## src/rtl/fetch_unit_if.sv

```systemverilog
// Fetch-unit bus bundle: instruction-memory port, redirect request and the
// decode-side valid/ready handshake. The fetch unit connects through the
// master modport; the memory/decode environment uses the slave modport.
interface fetch_unit_if #(
  parameter int N = 32,
  parameter int K = 512
);
  localparam int AW = (K > 1) ? $clog2(K) : 1;

  logic [AW-1:0] IramAddr;
  logic [N-1:0]  IramData;
  logic          RedirValid;
  logic [31:0]   RedirPc;
  logic          InstrValid;
  logic          InstrReady;
  logic [N-1:0]  Instr;
  logic [31:0]   InstrPc;

  modport master (
    output IramAddr,
    input  IramData,
    input  RedirValid,
    input  RedirPc,
    output InstrValid,
    input  InstrReady,
    output Instr,
    output InstrPc
  );

  modport slave (
    input  IramAddr,
    output IramData,
    output RedirValid,
    output RedirPc,
    input  InstrValid,
    output InstrReady,
    input  Instr,
    input  InstrPc
  );
endinterface

```

## src/rtl/fetch_unit.sv

```systemverilog
// Instruction fetch unit: two-stage (address issue / data capture) fetch
// pipeline in front of a synchronous instruction RAM with one-cycle read
// latency. A stalled output stage re-issues the in-flight address so the RAM
// output keeps presenting the in-flight word, which removes the need for a
// skid buffer. Redirects flush both stages and restart at the new target.
//
// Optional build macro: FETCH_PERF_CNT_EN adds the 32-bit saturating StallCnt
// output counting cycles where a valid instruction waits on decode.
module fetch_unit #(
  parameter int          N        = 32,
  parameter int          K        = 512,
  parameter logic [31:0] RESET_PC = 32'h0
) (
  input  logic           Clk,
  input  logic           Rst,
  fetch_unit_if.master   bus
`ifdef FETCH_PERF_CNT_EN
  ,
  output logic [31:0]    StallCnt
`endif
);

  localparam int AW = (K > 1) ? $clog2(K) : 1;

  // ifv lives in bit 0 of the state encoding: BOOT has nothing in flight,
  // RUN and HOLD both have a word in flight.
  typedef enum logic [1:0] {
    S_BOOT = 2'b00,
    S_RUN  = 2'b01,
    S_HOLD = 2'b11
  } state_t;

  state_t        state_q, state_d;
  logic [31:0]   pc_q, pc_d;
  logic [31:0]   ifpc_q, ifpc_d;
  logic          instr_valid_q, instr_valid_d;
  logic [N-1:0]  instr_q, instr_d;
  logic [31:0]   instr_pc_q, instr_pc_d;

  logic          ifv;
  logic          adv;
  logic [31:0]   fetch_addr;
  logic          unused_addr_bits;

  assign ifv = state_q[0];

  // The output stage may move whenever it is empty or being consumed.
  assign adv = !instr_valid_q || bus.InstrReady;

  // While stalled the in-flight address is re-issued so IramData stays put.
  assign fetch_addr       = adv ? pc_q : ifpc_q;
  assign bus.IramAddr     = fetch_addr[AW+1:2];
  assign unused_addr_bits = ^{fetch_addr[31:AW+2], fetch_addr[1:0], bus.RedirPc[1:0]};

  assign bus.InstrValid = instr_valid_q;
  assign bus.Instr      = instr_q;
  assign bus.InstrPc    = instr_pc_q;

  // FSM next state: redirect flushes to BOOT, otherwise RUN/HOLD track adv.
  always_comb begin
    state_d = state_q;
    if (bus.RedirValid) begin
      state_d = S_BOOT;
    end else begin
      case (state_q)
        S_BOOT:         if (adv) state_d = S_RUN;
        S_RUN, S_HOLD:  state_d = adv ? S_RUN : S_HOLD;
        default:        state_d = S_BOOT;
      endcase
    end
  end

  // Datapath next state: redirect beats advance, advance beats hold.
  always_comb begin
    pc_d          = pc_q;
    ifpc_d        = ifpc_q;
    instr_valid_d = instr_valid_q;
    instr_d       = instr_q;
    instr_pc_d    = instr_pc_q;
    if (bus.RedirValid) begin
      pc_d          = {bus.RedirPc[31:2], 2'b00};
      instr_valid_d = 1'b0;
    end else if (adv) begin
      instr_valid_d = ifv;
      instr_d       = bus.IramData;
      instr_pc_d    = ifpc_q;
      ifpc_d        = pc_q;
      pc_d          = pc_q + 32'd4;
    end
  end

  // State and datapath registers, cleared asynchronously so a mid-stream
  // reset drops any held instruction immediately.
  always_ff @(posedge Clk or posedge Rst) begin
    if (Rst) begin
      state_q       <= S_BOOT;
      pc_q          <= RESET_PC;
      ifpc_q        <= 32'h0;
      instr_valid_q <= 1'b0;
      instr_q       <= '0;
      instr_pc_q    <= 32'h0;
    end else begin
      state_q       <= state_d;
      pc_q          <= pc_d;
      ifpc_q        <= ifpc_d;
      instr_valid_q <= instr_valid_d;
      instr_q       <= instr_d;
      instr_pc_q    <= instr_pc_d;
    end
  end

`ifdef FETCH_PERF_CNT_EN
  logic [31:0] stall_cnt_q, stall_cnt_d;

  // Count decode back-pressure cycles; saturate instead of wrapping and
  // keep counting across redirects.
  always_comb begin
    stall_cnt_d = stall_cnt_q;
    if (instr_valid_q && !bus.InstrReady && (stall_cnt_q != 32'hFFFF_FFFF)) begin
      stall_cnt_d = stall_cnt_q + 32'd1;
    end
  end

  // Stall counter register, cleared only by reset.
  always_ff @(posedge Clk or posedge Rst) begin
    if (Rst) begin
      stall_cnt_q <= 32'h0;
    end else begin
      stall_cnt_q <= stall_cnt_d;
    end
  end

  assign StallCnt = stall_cnt_q;
`endif

endmodule
```

## src/flat_wrapper.sv

```systemverilog
// flat-port wrapper written by rule: the top's interface ports become plain ports
module fetch_unit_flat 
#(
  parameter int          N        = 32,
  parameter int          K        = 512,
  parameter logic [31:0] RESET_PC = 32'h0
)
  (Clk, Rst, bus_IramAddr, bus_IramData, bus_RedirValid, bus_RedirPc, bus_InstrValid, bus_InstrReady, bus_Instr, bus_InstrPc);
  fetch_unit_if #(.N(N), .K(K)) bus_i ();
  input  logic Clk;
  input  logic Rst;
  output wire logic [$bits(bus_i.IramAddr)-1:0] bus_IramAddr;
  input wire logic [$bits(bus_i.IramData)-1:0] bus_IramData;
  input wire logic [$bits(bus_i.RedirValid)-1:0] bus_RedirValid;
  input wire logic [$bits(bus_i.RedirPc)-1:0] bus_RedirPc;
  output wire logic [$bits(bus_i.InstrValid)-1:0] bus_InstrValid;
  input wire logic [$bits(bus_i.InstrReady)-1:0] bus_InstrReady;
  output wire logic [$bits(bus_i.Instr)-1:0] bus_Instr;
  output wire logic [$bits(bus_i.InstrPc)-1:0] bus_InstrPc;
  assign bus_IramAddr = bus_i.IramAddr;
  assign bus_i.IramData = bus_IramData;
  assign bus_i.RedirValid = bus_RedirValid;
  assign bus_i.RedirPc = bus_RedirPc;
  assign bus_InstrValid = bus_i.InstrValid;
  assign bus_i.InstrReady = bus_InstrReady;
  assign bus_Instr = bus_i.Instr;
  assign bus_InstrPc = bus_i.InstrPc;
  fetch_unit #(.N(N), .K(K), .RESET_PC(RESET_PC)) u_core (.Clk(Clk), .Rst(Rst), .bus(bus_i));
endmodule
```

## config.mk

```make
export PLATFORM = ihp-sg13g2
export DESIGN_NAME = fetch_unit_flat
export DESIGN_NICKNAME = d
export VERILOG_FILES = /design/src/rtl/fetch_unit_if.sv /design/src/rtl/fetch_unit.sv /design/src/flat_wrapper.sv
export SDC_FILE = /design/constraint.sdc
export NUM_CORES = 1
export LEC_CHECK = 0
export BUFFER_PORTS_ARGS = -buffer_cell sg13g2_buf_4
export CORE_MARGIN = 20
export CORE_UTILIZATION = 40
export CTS_BUF_LIST = sg13g2_buf_4 sg13g2_buf_8
export CTS_CLUSTER_DIAMETER = 200
export DETAILED_ROUTE_END_ITERATION = 7
export PLACE_DENSITY = 0.69
export SKIP_CTS_REPAIR_TIMING = 1
export SYNTH_ARGS = -nofsm -noshare
export SYNTH_HDL_FRONTEND = slang
export SYNTH_SLANG_ARGS = --single-unit
```

## constraint.sdc

```tcl
create_clock -name Clk -period 4.3 [get_ports Clk]
set_input_delay 0.86 -clock Clk [delete_from_list [all_inputs] [get_ports Clk]]
set_output_delay 0.86 -clock Clk [all_outputs]
set_load 0.01 [all_outputs]
```

==> results.ini, run 1 <==
[logic_synthesis]
yosys-top-cells-area = dfrbpq_1 63%, mux2_1 19%, xor2_1 3.7%
ys_seq_elements = 125
yosysSeqAreaShare_pct = 62.5
syn_avg_cell_area_sq_um = 24.2
synth_cell_type_count = 25
ys_warn_count = 1
synth_top_area_share_pct = 62.5
syn-cell-area_sq_mm = 0.00979
syn_inst = 405
yosysTopAreaCell = dfrbpq_1

[clock_network]
clock_path_buffers = 3
numCtsBuffers = 49
cts.sinks = 125
cts_tree = done
cts_root_buf = buf_8
path_clk_slew_ns = 0.02
clock_latency_ns = 0.30
cts_max_level = 5

[timing]
fin_crit_sh_pct = 59.9
min_period_ns = 2.58
rsz0062_at_grt = false
slew_headroom_pct = 85.4
setup_viol = 0
tns_ns = 0
max_freq_mhz = 388
skew_ns = 0.00435
finalHoldViolations = 0
drv_fanout = 1
slew_violations = 0
worst_pin_slew_ns = 0.366

[global_route]
grt_usage_pct = 6.60
grt_pass1_vias = 4033
grt_overflow = 0
grt_max_degree = 17
grt_first_pass_wirelength_um = 28800
antenna_found_initial = 0

[worst_setup_path]
crit_path_end_kind = output port
r2r-start = u_core.bus.InstrValid$_DFFE_PP0P_
worstPathMaxFanout = 8
crit_type = input port to output port
worst_setup_path_start_kind = input port
critical_path_required_ns = 3.44
cp.arrival_ns = 1.72
critical_path.startpoint = bus_InstrReady

[place]
gp_congestion = 0.568
dp_cells = 555
place_hpwl_um = 14100
io_buffers = 137

[floorplan]
core-area_sq_mm = 0.0236
initial_core_util_pct = 41.5
io_pins = 142
fp.dieW_um = 196
taps = 0
rows = 40
die_area_sq_mm = 0.0386
dieHeight_um = 196

[detailed_routing]
vias = 3541
postRouteAntennaNets = 0
totalWireLength_um = 18300
routedWlPerCell_um = 30.1
drcViolationCount = 0
vias_per_cell = 5.83
drt_pass1_iterations = 4
first_iter_violations = 116

[flow_run]
drv_cap = 0

[finish]
syn2layout_area_growth_pct = 32.2
diodes = 0
drive_gt1_share_pct = 31.0
layout.cells.non_filler = 607
nNetsFinal = 674

[pwr]
p_leak_nw = 782
peakVddDrop_mv = 3.18
power_w = 0.00346
p_per_area_mw_per_mm2 = 268

[hold_path]
worstHoldPathType = register to register
hold_start = u_core.ifpc_q[12]$_DFFE_PP0P_

[status]
violations = max-fanout violations
status = finished, violations left

cell usage in the layout, fill, tap and decap left out:
master / count
mux2_1: 101
buf_1: 46
o21ai_1: 28
nor3_1: 3
buf_4: 137
nand2b_1: 1
and4_1: 4
a21oi_1: 1
and2_1: 7
nor2b_1: 2
nand2_1: 34
a21o_1: 2
nor2_1: 2
xnor2_1: 4
tielo: 2
nor4_2: 1
nand3_1: 10
mux2_2: 1
dfrbpq_1: 125
nand4_1: 13
buf_8: 49
inv_1: 5
and3_1: 4
xor2_1: 25
critical path, cell delays in order:
cell	delay (ns)
buf_4	0.06
nand2b_1	0.19
buf_1	0.22
and2_1	0.18
a21o_1	0.13
buf_4	0.08
power breakdown:
group	switching, W	internal [W]
Sequential	0.0000782	0.00178
Combinational	0.000138	0.000249
Clock	0.000383	0.000833
sequential cells by signal (all words and copies together), names as in the netlist:
register	cells
u_core.bus.InstrPc	30
u_core.bus.Instr	32
u_core.ifpc_q	30
u_core.bus.InstrValid	1
u_core.state_q	2
u_core.pc_q	30
final cells by class:
cell class	instances	area, sq um
repair buffers	183	2320
fillers	1211	10600
inverters	2	10.9
flip-flops and latches	125	6120
tie cells	2	14.5
multi-input cells	243	3300
clock buffers	49	1160
clock inverters	3	16.3
final timing paths:
check                                                     end  slack (ns)  cells past startpoint
max                                           bus_IramAddr[0]        1.72                      6
min reg2reg                     u_core.ifpc_q[12]$_DFFE_PP0P_        0.31                      1
min                             u_core.ifpc_q[12]$_DFFE_PP0P_        0.31                      1
max reg2reg                u_core.bus.InstrPc[20]$_DFFE_PP0P_        2.54                      6
max in group asynchronous  u_core.bus.InstrPc[29]$_DFFE_PP0P_        2.49                      6
min in group asynchronous    u_core.bus.Instr[12]$_DFFE_PP0P_        0.84                      2
through the flow:
| stage | hold slack [ns] | setup slack (ns) | area, sq um | utilization, % |
|---|---|---|---|---|
| after global placement | 0.285 | 1.76 | 11800 | 49.9 |
| after floorplan | 0.274 | 1.09 | 9800 | - |
| after global routing | 0.323 | 1.67 | 12900 | 54.9 |
| after CTS | 0.317 | 1.74 | 12900 | 54.9 |
| final | 0.314 | 1.72 | 12900 | 54.9 |
| after detailed placement | 0.293 | 1.74 | 11800 | 49.9 |
layer usage:
layer | GRT usage, % | wire [um] | up-vias | share of wire [%]
Metal4 | 0 | 153 | 0 | 0.84
Metal2 | 15.7 | 9570 | 1609 | 52
Metal5 | 0 | 0 | - | 0
Metal3 | 11.1 | 8570 | 22 | 47
Metal1 | - | - | 1910 | -
kinds of logic (layout without fill, tap and decap cells):
family                    after synthesis  count (layout)  share of synthesized area (%)
xor gates and xnor gates               29              29                           4.30
other                                   1               2                         0.0741
buffers and inverters                  36             237                           3.67
and+or+nand+nor                        81              81                           7.58
DFF                                   125             125                           62.5
AOI/OAI and AO/OA                      31              31                           2.95
muxes                                 102             102                           18.9
synthesized netlist by cell type:
cell	n
nor2b_1	2
nor3_1	3
and2_1	7
and3_1	4
nand4_1	13
a21oi_1	1
inv_1	2
buf_1	24
buf_2	3
dfrbpq_1	125
mux2_2	1
mux2_1	101
nor2_1	2
o21ai_1	28
xnor2_1	4
nand2_1	34
and4_1	4
xor2_1	25
nor4_2	1
buf_4	2
nand3_1	10
buf_8	5
nand2b_1	1
a21o_1	2
tielo	1
(Power assumes the default switching activity.)
==> run 2: changes to the inputs <==
==> constraint.sdc (replaced) <==
create_clock -name Clk -period 2.45 [get_ports Clk]
set_input_delay 0.49 -clock Clk [delete_from_list [all_inputs] [get_ports Clk]]
set_output_delay 0.49 -clock Clk [all_outputs]
set_load 0.01 [all_outputs]
==> run 2 against run 1 <==
The flow still finishes with violations (max-fanout violations). Sequential power rose by 75%. Worst setup slack got worse by 1.0 ns. Critical path depth fell by 1. Routed wire length fell by 0.86%. Critical endpoint is now bus_IramAddr[6]. Largest power group unchanged.
==> results.ini, run 2 (synthesis gave the netlist of run 1 again) <==
[status]
status = finished, violations left  ; unchanged
violations = max-fanout violations  ; unchanged

[detailed_routing]
dr_wl_metal3_um = 8870  ; was 8570 um
metal4_length_um = 157  ; was 153 um
drcViolationCount = 0  ; unchanged
drt_pass1_iterations = 4  ; unchanged
postRouteAntennaNets = 0  ; unchanged
vias = 3483  ; was 3541
vias_per_cell = 5.73  ; was 5.83
routedWlPerCell_um = 29.8  ; was 30.1 um
totalWireLength_um = 18100  ; was 18300 um
first_iter_violations = 118  ; was 116
metal2_length_um = 9120  ; was 9570 um
top_layer = Metal4  ; unchanged

[pwr]
swShare_pct = 17.2  ; was 17.3%
p_per_area_mw_per_mm2 = 468  ; was 268 mW/mm^2
p_sw_w = 0.00104  ; was 0.000600 W
clkPwrFrac_pct = 35.1  ; about the same
combPwrFrac_pct = 11.2  ; about the same
p_seq_share_pct = 53.8  ; was 53.7%
peakVddDrop_mv = 4.11  ; was 3.18 mV
p_int_w = 0.00503  ; was 0.00286 W
p_leak_nw = 782  ; about the same

[worst_setup_path]
critical_path.cell_chain = buf_4 -> nand2b_1 -> buf_1 -> mux2_1 -> buf_4  ; was buf_4 -> nand2b_1 -> buf_1 -> and2_1 -> a21o_1 -> buf_4
crit_path_end_kind = output port  ; unchanged
path_delay_family = buffers and inverters  ; was simple AND/OR/NAND/NOR gates
critPathBufInv = 3  ; unchanged
slowest_delay_ns = 0.25  ; was 0.22 ns
r2r_slack_ns = 0.95  ; was 2.54 ns
cp_common_cell = buf_4  ; unchanged
critical_path_required_ns = 1.96  ; was 3.44 ns
crit_slowest_cell = buf_1  ; unchanged
worstPathMaxFanout = 8  ; unchanged
worst_setup_path_start_kind = input port  ; unchanged
crit_type = input port to output port  ; unchanged
cp.arrival_ns = 1.24  ; was 1.72 ns

[clock_network]
clock_latency_ns = 0.30  ; about the same
path_clk_slew_ns = 0.02  ; about the same
cts_root_buf = buf_8  ; unchanged
cts.sinks = 125  ; unchanged
numCtsBuffers = 49  ; unchanged
cts_tree = done  ; unchanged
clock_path_buffers = 3  ; unchanged
cts_max_level = 5  ; unchanged

[finish]
layout_common_cells = 138 x buf_4, 125 x dfrbpq_1, 101 x mux2_1  ; was 137 x buf_4, 125 x dfrbpq_1, 101 x mux2_1
diodes = 0  ; unchanged
largest_reg_flops = 32  ; unchanged
final_common_cell = buf_4  ; unchanged
syn2layout_area_growth_pct = 32.4  ; was 32.2%
drive_gt1_share_pct = 31.9  ; was 31.0%
ff_latch_area_sq_mm = 0.00612  ; unchanged
nNetsFinal = 675  ; was 674
multi_input_area_sq_mm = 0.00330  ; unchanged
nFillCells = 1199  ; was 1211

[timing]
setup_viol = 0  ; unchanged
drv_fanout = 1  ; unchanged
slew_headroom_pct = 86.7  ; was 85.4%
min_period_ns = 1.73
worst_slack_ns = 0.723  ; was 1.72 ns
fin_crit_sh_pct = 70.5
max_freq_mhz = 579
finalHoldViolations = 0  ; unchanged
slew_violations = 0  ; unchanged
tns_ns = 0  ; unchanged
worst_pin_slew_ns = 0.333  ; was 0.366 ns
skew_ns = 0.00602  ; was 0.00435 ns
rsz0062_at_grt = false  ; unchanged

[floorplan]
dieHeight_um = 196  ; unchanged
io_pins = 142  ; unchanged
die_area_sq_mm = 0.0386  ; unchanged
initial_core_util_pct = 41.5  ; unchanged
fp.dieW_um = 196  ; unchanged
core-area_sq_mm = 0.0236  ; unchanged
rows = 40  ; unchanged
taps = 0  ; unchanged

[place]
place_hpwl_um = 14100  ; about the same
io_buffers = 137  ; unchanged
gp_congestion = 0.573  ; was 0.568
pre_cts_ws_ns = 0.656  ; was 1.74 ns

[global_route]
grt_pass1_vias = 3869  ; was 4033
grt_first_pass_wirelength_um = 27800  ; was 28800 um
grt_usage_pct = 6.42  ; was 6.60%
antenna_found_initial = 0  ; unchanged
grt_overflow = 0  ; unchanged
grt_max_degree = 17  ; unchanged

[hold_path]
worstHoldPathType = register to register  ; unchanged

[flow_run]
drv_cap = 0  ; unchanged

-- run 2: cell count changes in the layout (fill, tap and decap cells not counted), sizes merged --
| cell | delta |
|---|---|
| buf | +1 |
-- run 2: per-layer routing --
metal | track usage (%) | vias up
Metal3 | 11.2 | 28
Metal5 | 0 | -
Metal2 | 14.9 | 1540
Metal1 | - | 1915
Metal4 | 0 | 0
-- run 2: final cells by class --
cell class                      instances  area share, %
Clock buffer                           49           8.91
Clock inverter                          3          0.126
Inverter                                2         0.0979
Multi-Input combinational cell        243           25.5
Sequential cell                       125           47.2
Tie cell                                2          0.112
Timing Repair Buffer                  184           18.1
-- run 2: worst register-to-register path, stage by stage, from the launching register on --
cell and delay (ns):
dfrbpq_1 0.23, nand4_1 0.21, nor3_1 0.32, buf_1 0.21, nand4_1 0.18, xor2_1 0.14, o21ai_1 0.08
-- run 2: per-stage QoR --
stage | power (W) | hold WS (ns) | utilization (%) | cells | cell area, sq um
3_3_place_gp | 0.00396 | 0.286 | 50.0 | 556 | 11800
6_report | 0.00607 | 0.313 | 55.0 | 608 | 13000
3_5_place_dp | 0.00398 | 0.309 | 50.0 | 556 | 11800
4_1_cts | 0.00612 | 0.317 | 55.0 | 608 | 13000
5_1_grt | 0.00629 | 0.322 | 55.0 | 608 | 13000
2_1_floorplan | 0.00358 | 0.274 | - | 406 | 9800
-- run 2: power by group through the flow --
stage	clock [W]	sequential [W]	combinational [W]
after CTS	0.00216	0.00327	0.000698
after global placement	0	0.00327	0.000687
final	0.00213	0.00326	0.000678
after floorplan	0	0.00328	0.000308
after global routing	0.00226	0.00329	0.000737
after detailed placement	0	0.00328	0.000695
-- run 2: path summary, 6_finish.rpt --
check,cells past startpoint,startpoint,end
max in group asynchronous,5,Rst,u_core.bus.Instr[29]$_DFFE_PP0P_
worst min-delay path,1,u_core.ifpc_q[17]$_DFFE_PP0P_,u_core.ifpc_q[17]$_DFFE_PP0P_
worst max register to register,6,u_core.pc_q[5]$_DFFE_PP0P_,u_core.pc_q[17]$_DFFE_PP0P_
worst min register to register,1,u_core.ifpc_q[17]$_DFFE_PP0P_,u_core.ifpc_q[17]$_DFFE_PP0P_
min in group asynchronous,2,Rst,u_core.bus.Instr[19]$_DFFE_PP0P_
worst max-delay path,5,bus_InstrReady,bus_IramAddr[6]
==> run 3: changes to the inputs <==
--- a/config.mk
+++ b/config.mk
@@ -11,7 +11,7 @@
 export CTS_BUF_LIST = sg13g2_buf_4 sg13g2_buf_8
 export CTS_CLUSTER_DIAMETER = 200
 export DETAILED_ROUTE_END_ITERATION = 7
-export PLACE_DENSITY = 0.69
+export PLACE_DENSITY = 0.71
 export SKIP_CTS_REPAIR_TIMING = 1
 export SYNTH_ARGS = -nofsm -noshare
 export SYNTH_HDL_FRONTEND = slang
==> constraint.sdc (replaced) <==
create_clock -name Clk -period 1.51 [get_ports Clk]
set_input_delay 0.302 -clock Clk [delete_from_list [all_inputs] [get_ports Clk]]
set_output_delay 0.302 -clock Clk [all_outputs]
set_load 0.01 [all_outputs]
==> run 3 against run 2 <==
The flow still finishes with violations (max-fanout violations). Worst hold slack lost 0.14 ns. Final area up 1.4%. Critical path type is now register to register. Utilization up 0.75 points.
==> results.ini, run 3 (synthesis gave the netlist of run 1 again) <==
[detailed_routing]
drcViolationCount = 0  ; unchanged
routedWlPerCell_um = 30.1  ; was 29.8 um
metal2_length_um = 9950  ; was 9120 um
first_iter_violations = 118  ; unchanged
vias = 3568  ; was 3483
totalWireLength_um = 18900  ; was 18100 um
dr_wl_metal3_um = 8800  ; was 8870 um
vias_per_cell = 5.70  ; was 5.73
drt_pass1_iterations = 4  ; unchanged
postRouteAntennaNets = 0  ; unchanged
metal4_length_um = 124  ; was 157 um

[timing]
drv_fanout = 1  ; unchanged
fin_crit_sh_pct = 93.1
rsz0062_at_grt = false  ; unchanged
slew_violations = 0  ; unchanged
worst_pin_slew_ns = 0.236  ; was 0.333 ns
finalHoldViolations = 0  ; unchanged
tns_ns = 0  ; unchanged
min_period_ns = 1.41
setup_viol = 0  ; unchanged
slew_headroom_pct = 90.6  ; was 86.7%
max_freq_mhz = 711
skew_ns = 0.00395  ; was 0.00602 ns

[status]
status = finished, violations left  ; unchanged
violations = max-fanout violations  ; unchanged

[floorplan]
die_area_sq_mm = 0.0386  ; unchanged
fp.dieW_um = 196  ; unchanged
taps = 0  ; unchanged
core-area_sq_mm = 0.0236  ; unchanged
dieHeight_um = 196  ; unchanged
rows = 40  ; unchanged
io_pins = 142  ; unchanged
initial_core_util_pct = 41.5  ; unchanged

[worst_setup_path]
r2r-end = u_core.pc_q[24]$_DFFE_PP0P_  ; was u_core.pc_q[17]$_DFFE_PP0P_
r2r_slack_ns = 0.10  ; was 0.95 ns
path_delay_family = simple AND/OR/NAND/NOR gates  ; was buffers and inverters
cp.arrival_ns = 1.57  ; was 1.24 ns
crit_path_end_kind = register  ; was output port
critical_path.cell_chain = and4_1 -> and4_1 -> buf_8 -> buf_1 -> nand3_1 -> xor2_1 -> o21ai_1  ; was buf_4 -> nand2b_1 -> buf_1 -> mux2_1 -> buf_4
critical_path_required_ns = 1.67  ; was 1.96 ns
r2r-start = u_core.pc_q[8]$_DFFE_PP0P_  ; was u_core.pc_q[5]$_DFFE_PP0P_
crit_type = register to register  ; was input port to output port
worstPathMaxFanout = 8  ; unchanged
crit_slowest_cell = and4_1  ; was buf_1
critPathBufInv = 2  ; was 3
slowest_delay_ns = 0.28  ; was 0.25 ns
r2r_cells = 7  ; was 6
cp_common_cell = and4_1  ; was buf_4
worst_setup_path_start_kind = register  ; was input port

[finish]
nNetsFinal = 693  ; was 675
ff_latch_area_sq_mm = 0.00612  ; unchanged
nFillCells = 1224  ; was 1199
multi_input_area_sq_mm = 0.00331  ; was 0.00330 sq mm
layout.cells.non_filler = 626  ; was 608
syn2layout_area_growth_pct = 34.3  ; was 32.4%
diodes = 0  ; unchanged
largest_reg_flops = 32  ; unchanged
layout_common_cells = 138 x buf_4, 125 x dfrbpq_1, 101 x mux2_1  ; unchanged
drive_gt1_share_pct = 32.1  ; was 31.9%
final_common_cell = buf_4  ; unchanged

[place]
place_hpwl_um = 14400  ; was 14100 um
gp_congestion = 0.559  ; was 0.573
dp_cells = 574  ; was 556
io_buffers = 137  ; unchanged

[hold_path]
hold_start = bus_RedirPc[26]  ; was u_core.ifpc_q[17]$_DFFE_PP0P_
worstHoldPathCells = 3  ; was 1
holdPathEnd = u_core.pc_q[26]$_DFFE_PP0P_  ; was u_core.ifpc_q[17]$_DFFE_PP0P_
worstHoldPathType = input port to register  ; was register to register

[clock_network]
cts_max_level = 5  ; unchanged
cts_root_buf = buf_8  ; unchanged
path_clk_slew_ns = 0.02  ; about the same
clock_latency_ns = 0.30  ; about the same
cts_tree = done  ; unchanged
numCtsBuffers = 49  ; unchanged
cts.sinks = 125  ; unchanged
clock_path_buffers = 3  ; unchanged

[pwr]
p_leak_nw = 766  ; was 782 nW
swShare_pct = 17.3  ; was 17.2%
p_seq_share_pct = 53.5  ; was 53.8%
p_per_area_mw_per_mm2 = 751  ; was 468 mW/mm^2
p_sw_w = 0.00171  ; was 0.00104 W
peakVddDrop_mv = 6.00  ; was 4.11 mV
combPwrFrac_pct = 11.5  ; was 11.2%
clkPwrFrac_pct = 35.0  ; was 35.1%
p_int_w = 0.00817  ; was 0.00503 W

[global_route]
grt_overflow = 0  ; unchanged
grt_first_pass_wirelength_um = 29100  ; was 27800 um
grt_usage_pct = 6.68  ; was 6.42%
metal2_usage_pct = 16.0  ; was 14.9%
grt_max_degree = 17  ; unchanged
gr-usage-metal4_pct = 0  ; unchanged
grt_pass1_vias = 4044  ; was 3869
antenna_found_initial = 0  ; unchanged
gr-max-usage-layer = Metal2  ; unchanged
use_metal3_pct = 11.2  ; about the same

[flow_run]
drv_cap = 0  ; unchanged

## run 3: cell count changes in the layout (fill, tap and decap cells not counted)
| cell | change |
|---|---|
| buf_1 | +12 |
| inv_4 | +1 |
| nor2b_1 | -1 |
| nor2b_2 | +1 |
| buf_8 | +2 |
| buf_2 | +4 |
| inv_2 | -1 |
## run 3: how the worst max path moves through the flow
stage / to / from / cells past startpoint / slack (ns)
global placement: u_core.pc_q[24]$_DFFE_PP0P_ / bus_InstrReady / 8 / 0.15
floorplan: u_core.pc_q[26]$_DFFE_PP0P_ / u_core.pc_q[8]$_DFFE_PP0P_ / 9 / 0.26
detailed placement: u_core.pc_q[24]$_DFFE_PP0P_ / u_core.pc_q[8]$_DFFE_PP0P_ / 7 / 0.09
CTS: bus_IramAddr[0] / u_core.bus.InstrValid$_DFFE_PP0P_ / 4 / 0.07
global route: bus_IramAddr[7] / u_core.bus.InstrValid$_DFFE_PP0P_ / 4 / 0.001
finish: u_core.pc_q[24]$_DFFE_PP0P_ / u_core.pc_q[8]$_DFFE_PP0P_ / 7 / 0.10
## run 3: worst min-delay path, stage by stage
cell	delay (ns)
buf_4	0.06
nand2_1	0.04
o21ai_1	0.04
## run 3: power groups by stage
| stage | clock network [W] | registers, W | logic, W |
|---|---|---|---|
| after floorplan | 0 | 0.00531 | 0.000501 |
| after global placement | 0 | 0.00530 | 0.00114 |
| after detailed placement | 0 | 0.00531 | 0.00116 |
| after CTS | 0.00350 | 0.00529 | 0.00117 |
| after global routing | 0.00367 | 0.00533 | 0.00124 |
| final | 0.00346 | 0.00528 | 0.00114 |
## run 3: per-layer routing
layer   vias to the layer above  share of wire (%)
Metal1                     1955                  -
Metal2                     1590                 53
Metal3                       23                 47
Metal4                        0               0.66
Metal5                        -                  0
## run 3: cell type report
| type | instances | area share, % |
|---|---|---|
| clock buffers | 49 | 8.79 |
| clock inverters | 3 | 0.124 |
| inverters | 2 | 0.124 |
| multi-input cells | 243 | 25.2 |
| flip-flops and latches | 125 | 46.6 |
| tie cells | 2 | 0.110 |
| repair buffers | 202 | 19.1 |
## run 3: stage by stage
stage | power, W | hold slack, ns | area (sq um) | util (%) | setup WS (ns)
2_1_floorplan | 0.00581 | 0.274 | 9810 | - | 0.259
3_3_place_gp | 0.00644 | 0.305 | 12000 | 50.8 | 0.145
3_5_place_dp | 0.00647 | 0.304 | 12000 | 50.8 | 0.0932
4_1_cts | 0.00996 | 0.154 | 13100 | 55.7 | 0.0668
5_1_grt | 0.0102 | 0.148 | 13100 | 55.7 | 0.00138
6_report | 0.00988 | 0.169 | 13100 | 55.7 | 0.104
